### config.mk
export PLATFORM = ihp-sg13g2
export DESIGN_NAME = multireceive
export DESIGN_NICKNAME = d
export VERILOG_FILES = /design/src/rtl/multireceive.sv
export SDC_FILE = /design/constraint.sdc
export NUM_CORES = 1
export LEC_CHECK = 0
export ABC_AREA = 1
export BUFFER_PORTS_ARGS = -buffer_cell sg13g2_buf_4
export CAP_MARGIN = 15
export CORE_MARGIN = 35
export CORE_UTILIZATION = 45
export DETAILED_ROUTE_END_ITERATION = 12
export PLACE_DENSITY = 0.65
export RECOVER_POWER = 25
export SLEW_MARGIN = 15
export SYNTH_ARGS = -nofsm -noshare
export SYNTH_HDL_FRONTEND = slang
export SYNTH_SLANG_ARGS = --single-unit
### constraint.sdc
create_clock -name hwclk -period 1.9 [get_ports hwclk]
set_input_delay 0 -clock hwclk [delete_from_list [all_inputs] [get_ports hwclk]]
set_output_delay 0 -clock hwclk [all_outputs]
set_load 0.02 [all_outputs]
### src/rtl/multireceive.sv
// multireceive: receive stage of the 3-lane keylock link.
// Rebuilds a WIDTH-bit word from strobed 3-bit symbols (LSB symbol first), compares
// each complete frame against KEY, and latches a sticky lockout after FAIL_LIMIT
// consecutive mismatching frames.
module multireceive #(
  parameter int              WIDTH      = 32,
  parameter logic [WIDTH-1:0] KEY        = 32'd555116,
  parameter int              FAIL_LIMIT = 3
) (
  input  logic             hwclk,
  input  logic             reset,
  input  logic             enabled,
  input  logic             in0,
  input  logic             in1,
  input  logic             in2,
  input  logic             controlIn,
  output logic [WIDTH-1:0] num,
  output logic             valid,
  output logic             match,
  output logic             err,
  output logic             busy,
  output logic             locked
);

  localparam int SYMBOLS = (WIDTH + 2) / 3;
  localparam int CW      = $clog2(SYMBOLS + 1);
  localparam int FW      = 4;

  typedef enum logic [1:0] {IDLE, RECV, DONE} state_e;

  state_e           state_q, state_d;
  logic [CW-1:0]    cnt_q, cnt_d;
  logic [WIDTH-1:0] word_q, word_d;
  logic [WIDTH-1:0] num_q, num_d;
  logic             valid_q, valid_d;
  logic             match_q, match_d;
  logic             err_q, err_d;
  logic             locked_q, locked_d;
  logic [FW-1:0]    fail_q, fail_d;
  logic             ovr_q, ovr_d;

  logic [2:0]       lanes;
  logic [WIDTH-1:0] cap_word;
  logic [CW-1:0]    cap_idx;
  logic             cap_last;
  logic             complete;

  assign lanes = {in2, in1, in0};

  // Merge the current symbol into the partial word; a frame always restarts from zero in IDLE.
  always_comb begin
    // NOTE: every signal written here gets a default first so no latch can be inferred.
    cap_idx  = (state_q == IDLE) ? '0 : cnt_q;
    cap_word = (state_q == IDLE) ? '0 : word_q;
    for (int i = 0; i < WIDTH; i++) begin
      if ((i / 3) == int'(cap_idx)) cap_word[i] = lanes[i % 3];
    end
    cap_last = (cap_idx == CW'(SYMBOLS - 1));
  end

  // Next-state, framing, error pulses and key check.
  always_comb begin
    state_d  = state_q;
    cnt_d    = cnt_q;
    word_d   = word_q;
    num_d    = num_q;
    valid_d  = 1'b0;
    match_d  = match_q;
    err_d    = 1'b0;
    locked_d = locked_q;
    fail_d   = fail_q;
    ovr_d    = ovr_q;
    complete = 1'b0;

    if (!enabled) begin
      // Disabling silently abandons any partial frame.
      state_d = IDLE;
    end else begin
      case (state_q)
        IDLE, RECV: begin
          if (controlIn) begin
            word_d = cap_word;
            cnt_d  = cap_idx + CW'(1);
            if (cap_last) begin
              state_d  = DONE;
              ovr_d    = 1'b0;
              complete = 1'b1;
            end else begin
              state_d = RECV;
            end
          end else if (state_q == RECV) begin
            // Strobe dropped before the last symbol: short frame.
            err_d   = 1'b1;
            state_d = IDLE;
          end
        end
        DONE: begin
          if (!controlIn) begin
            state_d = IDLE;
          end else if (!ovr_q) begin
            // Overrun is reported once per frame; extra symbols are dropped.
            err_d = 1'b1;
            ovr_d = 1'b1;
          end
        end
        default: state_d = IDLE;
      endcase
    end

    if (complete) begin
      num_d   = cap_word;
      valid_d = 1'b1;
      if (cap_word == KEY) begin
        match_d = !locked_q;
        if (!locked_q) fail_d = '0;
      end else begin
        match_d = 1'b0;
        if (fail_q < FW'(FAIL_LIMIT)) fail_d = fail_q + FW'(1);
        if (fail_d == FW'(FAIL_LIMIT)) locked_d = 1'b1;
      end
    end
  end

  // State and output registers; reset clears everything immediately.
  always_ff @(posedge hwclk or posedge reset) begin
    // NOTE: sequential state uses non-blocking assignments so all registers update together.
    if (reset) begin
      state_q  <= IDLE;
      cnt_q    <= '0;
      word_q   <= '0;
      num_q    <= '0;
      valid_q  <= 1'b0;
      match_q  <= 1'b0;
      err_q    <= 1'b0;
      locked_q <= 1'b0;
      fail_q   <= '0;
      ovr_q    <= 1'b0;
    end else begin
      state_q  <= state_d;
      cnt_q    <= cnt_d;
      word_q   <= word_d;
      num_q    <= num_d;
      valid_q  <= valid_d;
      match_q  <= match_d;
      err_q    <= err_d;
      locked_q <= locked_d;
      fail_q   <= fail_d;
      ovr_q    <= ovr_d;
    end
  end

  assign num    = num_q;
  assign valid  = valid_q;
  assign match  = match_q;
  assign err    = err_q;
  assign locked = locked_q;
  assign busy   = (state_q != IDLE);

endmodule

* Word-level counts from Yosys, hierarchy flattened
Index checks and enable logic that the tools add are counted.
** Operators by class
- Multiplexer cells :: 61
- $add $sub $neg :: 2
- Reduce and logical (&&, ||, !) cells :: 11
- Equal/unequal tests :: 21
- Magnitude comparators :: 1
- Bitwise gates (word level) :: 1
** Operators with widths (count)
- $mux W1 :: 46
- $eq A32 B20 Y1 const B :: 1
- $mux W32 :: 1
- $eq A4 B4 Y1 const A :: 7
- $mux W4 :: 6
- $mux W2 :: 5
- $add A4 B1 Y4 const B :: 2
- $eq A3 B4 Y1 const A :: 2
- $ne A2 B2 Y1 const B :: 4
- $reduce_and A3 Y1 :: 2
- $reduce_and A5 Y1 :: 1
- $eq A2 B4 Y1 const A :: 1
- $eq A4 B2 Y1 const B :: 1
- $eq A4 B4 Y1 const B :: 1
- $logic_not A4 Y1 :: 1
- $lt A4 B2 Y1 const B :: 1
- $ne A4 B4 Y1 const B :: 1
- $pmux W1 S2 :: 2
- $pmux W2 S2 :: 1
- $reduce_and A2 Y1 :: 2
- $reduce_bool A2 Y1 :: 2
- $ne A3 B3 Y1 const B :: 1
- $eq A2 B1 Y1 const B :: 1
- $eq A2 B2 Y1 const B :: 1
- 4 further kinds :: 4
** Storage, ports and cells
- Bits in registers :: 79
- Output and inout port bits :: 37
- Bits of input ports :: 7
- Logic and storage cells :: 107

* Depth between registers and ports, before layout
Gate-level depths: netlist of run 1.
- Word-level depth :: 10
- Mapped depth :: 15
- Depth with buffers taken out :: 14

* Worst setup path before layout of run 1
Ideal clock, no wire load.
- Kind :: register -> register
- From :: register state_q[1]
- To :: register fail_q[0]
- Setup time :: 0.121 ns
- Path buffers :: 1
- Data required time :: 1.779 ns
- Cell stages (with the launch flop) :: 15
- Slack :: 0.566 ns
- Clock period less this slack :: 1.334 ns
- Data arrival time :: 1.213 ns
- Cells stage by stage :: dfrbpq_1 nor2_2 buf_8 a21oi_2 nor2_2 nand2_1 nand2_1 nand2_1 nor2_1 nand2_1 nor2_1 nand3_1 nand2_1 nor2b_1 nor2_1
** Between the ends
- Cells in the longest elaborated chain, start to end :: 8
** Ends and longest elaborated chain
- from (decl) :: line 31 : state_e state_q, state_d;
- from (signal assigned) :: line 139 : state_q <= state_d;
- parallel branches: the longest is 8 deep, another holds $eq A32 B20 Y1
- to (signal assigned) :: line 147 : fail_q <= fail_d;
- to (decl) :: line 39 : logic [FW-1:0] fail_q, fail_d;
Several ways; the timed one is not identified.
A chain may end at the register's enable or synchronous reset.

* Worst setup path in the final report of run 1
- From :: register state_q[0]
- To :: register fail_q[0]
Same word-level chain as after synthesis.

==> run metrics, run 1 <==
CP Max Fanout 8; Avg WL per Cell ~24 um; core box area approximately 15,000 sq um; # Taps 0; Ports between 40 and 50; Cell Rows 32; max-fanout violation count 1; WL final 14,500 um; Routed Antenna Nets 0; CTS tree done; placed cell count 569; global placement routability congestion approximately 0.48; CTS root buffer buf_4; drt pass-1 iters 7; Die Y-Extent 197 um; count leader, synth nor2_1; Peak supply drop 5390 uV; Critical Path End Type register; Setup-failing EPs final 0; Distinct cells, synth 22; Max Clk Rate 0.562 GHz; CP Class register to register; Clk pin slew, worst setup/hold paths 30 ps; Seq/Total Area, Yosys 0.530; Final Hold Vio Count 0; fin cells approximately 600; Hold Path Class primary input to register; Max Slew Vio Count 0; HPWL after DPL between 10,000 and 15,000 um; Num CTS Buffers 17; Area Overhead vs Synth 14.6%; post-layout net count around 600; Post-Syn Area per Cell approximately 15 sq um; post-synthesis sequential element count slightly below 80; Least-Margin Pin Slew roughly 370 ps; Post-route DRC 0; min Tclk post-route between 1500 and 2000 ps; initial antenna violation count 0; Chip Width between 150 and 200 um; CTS max path bufs 2; status finished, violations left; Critical Path RT 2120 ps; Slew headroom 0.854; hold slack 16.4 ps; Synth top cells by count nor2_1 (108), nand2_1 (92), a21oi_1 (79), dfrbpq_1 (79), inv_1 (35); area of the mapped netlist 7300 sq um; first-pass GRT wire length 22,400 um; via count between 3,000 and 4,000; IO buf count 43; grt ovf 0; power density cells 480 nW/um^2; largest net degree at the start of global routing 17; Startpoint Class register; worst path arrival time roughly 2000 ps; Mapped Nets 508; share of post-route cells with drive strength above 1 0.103; H-tree Lvls 4; Detailed Route Iter0 Violations roughly 130; Synth Warn # 1; Die Area between 30,000 and 40,000 sq um; Synth Flop Type dfrbpq_1; failing checks fanout limit; gr usage total 0.0499; later-pin clock latency in the skew report roughly 330 ps; initial core utilization 0.475; DR vias/cell 5.80; MaxCap Viol Count 0; Cells after Synth 501; Final Skew 5.54 ps; area leader, netlist dfrbpq_1; synth top area cells dfrbpq_1 (53%), nor2_1 (11%), a21oi_1 (9.8%); P_leak 480 nW; fin crit share 0.936; Clock Sinks 79; antenna cells 0; vias in the first global route ~3,500; share of the synthesized area in the top cell type 0.530
placed cells by master, fill, tap and decap left out, types with 13 or more instances in the layout:
master / count
nand2_1: 92
inv_1: 36
dfrbpq_1: 79
nand3_1: 20
buf_1: 72
o21ai_1: 13
buf_8: 18
buf_4: 13
nor2_1: 108
a21oi_1: 79
nor2b_1: 18
final timing paths:
check / slack [ps] / from / cells past startpoint / endpoint
max: 120 / state_q[0] / 14 / fail_q[0]
min: 20 / in0 / 3 / num[30]
max reg2reg: 120 / state_q[0] / 14 / fail_q[0]
min reg2reg: 290 / fail_q[2] / 1 / fail_q[2]
max in group asynchronous: 850 / reset / 5 / fail_q[1]
min in group asynchronous: 500 / reset / 3 / num[19]
logic make-up after synthesis:
group	after synthesis	share of synthesized area
AO/OA/AOI/OAI	94	0.118
flip-flops	79	0.530
AND/OR/NAND/NOR	268	0.293
buffers and inverters	60	0.0596
what timing repair did:
action,4_1_cts,5_1_grt
hold buffers,5,0
hold endpoints to repair,6,0
setup endpoints to repair,0,5
gates resized for setup,0,1
setup buffers,0,3
registers in the layout, summed over array words and instances, names as in the netlist:
register / cells
num: 32
state_q: 2
cnt_q: 4
match: 1
word_q: 32
fail_q: 4
ovr_q: 1
locked: 1
valid: 1
err: 1
power by group:
group	internal [mW]	switching, mW	total, mW
Combinational	0.160	0.275	0.434
Sequential	2.46	0.0617	2.53
Clock	0.636	0.423	1.06
critical path: stages (launching register included):
cell and delay [ps]:
dfrbpq_1 200, nor2_2 180, buf_2 190, buf_1 180, nor2b_1 60, nand2_1 40
nand2_1 90, nor2_1 110, nand3_1 100, nor2_1 120, nand3_1 110, buf_4 110
buf_1 70, a21oi_1 70, nor2_1 40
area by class of cell:
type                       count  area, sq um
multi-input combinational    362         3000
clock buffer                  17          392
fill                         869         7010
clock inverter                 1         5.44
timing repair buffer          97          885
sequential                    79         3870
inverter                      39          220
metrics by stage:
step | instance area (sq um) | TNS (ps) | setup slack (ps) | utilization | power, mW
final | 8370 | 0 | 122 | 0.544 | 4.02
after global routing | 8370 | -1.53 | -1.53 | 0.544 | 4.19
after CTS | 8550 | 0 | 23.0 | 0.556 | 4.11
after detailed placement | 8070 | 0 | 37.4 | 0.525 | 3.03
after global placement | 8070 | 0 | 100 | 0.525 | 3.02
after floorplan | 7300 | 0 | 321 | - | 2.83
routing by layer:
layer,global-route usage,up-vias,wire length (um)
Metal1,-,1852,-
Metal4,0,4,636
Metal3,0.0861,75,6790
Metal5,0,-,26
Metal2,0.116,1520,7100
No activity file was read; power rests on OpenSTA's default activity.
==> inputs of run 2 (changes only) <==
- CORE_UTILIZATION: 45 -> 23
- PLACE_DENSITY: 0.65 -> default
- clock period: 1.9 -> 2.2 ns (I/O delays scaled with it)
==> run 2 against run 1 <==
Against the previous run: the flow still finishes with violations (fanout limit); total power increased by 2.9%; global-route usage is 1.6 points lower; core utilization is 26 points lower; routed wire length rose by 3.5%; critical path depth shrank 1.
==> run metrics, run 2 (synthesis gave the netlist of run 1 again) <==
Chip Width 248 um (was 197 um); MaxCap Viol Count 0 (unchanged); largest net degree at the start of global routing 17 (unchanged); share of post-route cells with drive strength above 1 0.146 (was 0.103); Routed Antenna Nets 0 (unchanged); DR WL Metal3 7070 um (was 6790 um); power density cells 466 nW/um^2 (was 480 nW/um^2); global placement routability congestion 0.476 (was 0.480); Clk pin slew, worst setup/hold paths 30 ps (about the same); via count 3,417 (was 3,451); worst path arrival time 1970 ps (was 2000 ps); Cell Rows 46 (was 32); hold path depth 5 (was 3); Final Util 0.286 (was 0.544); CTS max path bufs 2 (unchanged); Hold Path Class primary input to register (unchanged); core box area 31,000 sq um (was 15,400 sq um); Max Clk Rate 0.554 GHz (was 0.562 GHz); CP Max Fanout 8 (unchanged); area occupied by multi-input gates 3000 sq um (unchanged); fill count 2,106 (was 869); combinational share of power 0.098 (was 0.108); HPWL after DPL 12,000 um (was 11,400 um); antenna cells 0 (unchanged); fin cells 591 (was 595); CTS tree done (unchanged); grt ovf 0 (unchanged); Critical Path RT 2370 ps (was 2120 ps); CTS root buffer buf_8 (was buf_4); Final Skew 5.29 ps (was 5.54 ps); top sig layer Metal4 (was Metal5); IO buf count 43 (unchanged); Startpoint Class register (unchanged); worst flop-to-flop path endpoint fail_q[0] (unchanged); Area Overhead vs Synth 21.4% (was 14.6%); switching power 0.747 mW (was 0.760 mW); Setup-failing EPs final 0 (unchanged); Hold Path Sink word_q[21] (was num[30]); WL final 15,100 um (was 14,500 um); Max Slew Vio Count 0 (unchanged); Cell Int Power 3.39 mW (was 3.26 mW); WL Metal2 7510 um (was 7100 um); Final WS setup 396 ps (was 122 ps); Worst Hold Launch in0 (unchanged); Critical Path End Type register (unchanged); Slew headroom 0.832 (was 0.854); placed cell count 569 (unchanged); fin crit share 0.820 (was 0.936); Clock power frac 0.373 (was 0.263); postcts setup bufs 0 (unchanged); R2R depth 13 (was 14); later-pin clock latency in the skew report 290 ps (was 330 ps); DR vias/cell 5.78 (was 5.80); post-layout net count 599 (was 603); max-fanout violation count 1 (unchanged); most common cell after layout, fill and taps aside nor2_1 (unchanged); P_leak 1430 nW (was 480 nW); first-pass GRT wire length 23,900 um (was 22,400 um); initial core utilization 0.236 (was 0.475); Flop pwr share 0.530 (was 0.628); CP Class register to register (unchanged); WL Metal4 477 um (was 636 um); Clock Sinks 79 (unchanged); hold_buf cts 4 (was 5); initial antenna violation count 0 (unchanged); pre-CTS setup slack 393 ps (was 37.4 ps); sw frac 0.181 (was 0.189); Die Y-Extent 248 um (was 197 um); Setup TNS Final 0 ps (unchanged); failing checks fanout limit (unchanged); status finished, violations left (unchanged); CTS-repair resized insts 0 (unchanged); vias in the first global route 3,642 (was 3,495); Final Hold Vio Count 0 (unchanged); Post-route DRC 0 (unchanged); Least-Margin Pin Slew 421 ps (was 366 ps); Num CTS Buffers 17 (unchanged); H-tree Lvls 4 (unchanged); Detailed Route Iter0 Violations 141 (was 131); drt pass-1 iters 4 (was 7); Ports 44 (unchanged); R2R setup slack 400 ps (was 120 ps); most frequent cells in the layout nor2_1 (108), nand2_1 (92), a21oi_1 (79), dfrbpq_1 (79), buf_1 (44) (was nor2_1 (108), nand2_1 (92), a21oi_1 (79), dfrbpq_1 (79), buf_1 (72)); Avg WL per Cell 25.5 um (was 24.5 um); Die Area 61,600 sq um (was 39,000 sq um); # Taps 0 (unchanged); FF+latch area 3870 sq um (unchanged); unrepaired setup endpoints after global routing false; min Tclk post-route 1800 ps (was 1780 ps); hold slack 57.5 ps (was 16.4 ps); Peak supply drop 8930 uV (was 5390 uV); Reg-to-Reg Start state_q[0] (unchanged); gr usage total 0.0339 (was 0.0499)
run 2: power groups by stage:
stage / Sequential [mW] / Clock, mW / Combinational, mW
finish: 2.19 / 1.54 / 0.404
global route: 2.20 / 1.62 / 0.459
CTS: 2.19 / 1.57 / 0.417
detailed placement: 2.21 / 0 / 0.410
global placement: 2.21 / 0 / 0.407
floorplan: 2.23 / 0 / 0.216
run 2: per-layer routing:
metal	global-route usage	vias up
Metal1	-	1850
Metal2	0.0778	1505
Metal4	0	0
Metal3	0.0595	62
Metal5	0	-
run 2: critical path: stages, from the launching register on:
cell	delay (ps)
dfrbpq_1	190
inv_1	60
nand2_2	150
o21ai_1	230
nand2_1	190
nor2_1	110
nor2_1	110
nor2_1	100
nand3_1	90
nor2_1	70
nand3_1	200
nand2_1	90
nor2b_1	40
nor2_1	50
run 2: final cells by class:
| cell class | count | area share |
|---|---|---|
| Clock inverter | 1 | 0.000614 |
| Sequential cell | 79 | 0.436 |
| Clock buffer | 17 | 0.0845 |
| Inverter | 39 | 0.0247 |
| Timing Repair Buffer | 93 | 0.116 |
| Multi-Input combinational cell | 362 | 0.338 |
run 2: worst max path at each step:
stage	startpoint	endpoint	slack (ps)	cells past startpoint
detailed placement	state_q[0]	fail_q[0]	390	13
CTS	state_q[1]	fail_q[0]	390	14
global route	state_q[0]	fail_q[0]	60	14
global placement	state_q[1]	fail_q[0]	420	14
floorplan	reset	cnt_q[0]	620	1
finish	state_q[0]	fail_q[0]	400	13
run 2: through the flow:
step | total power [mW] | cell area [sq um]
2_1_floorplan | 2.45 | 7300
3_3_place_gp | 2.61 | 8050
3_5_place_dp | 2.62 | 8050
4_1_cts | 4.18 | 8870
5_1_grt | 4.29 | 8870
6_report | 4.13 | 8870
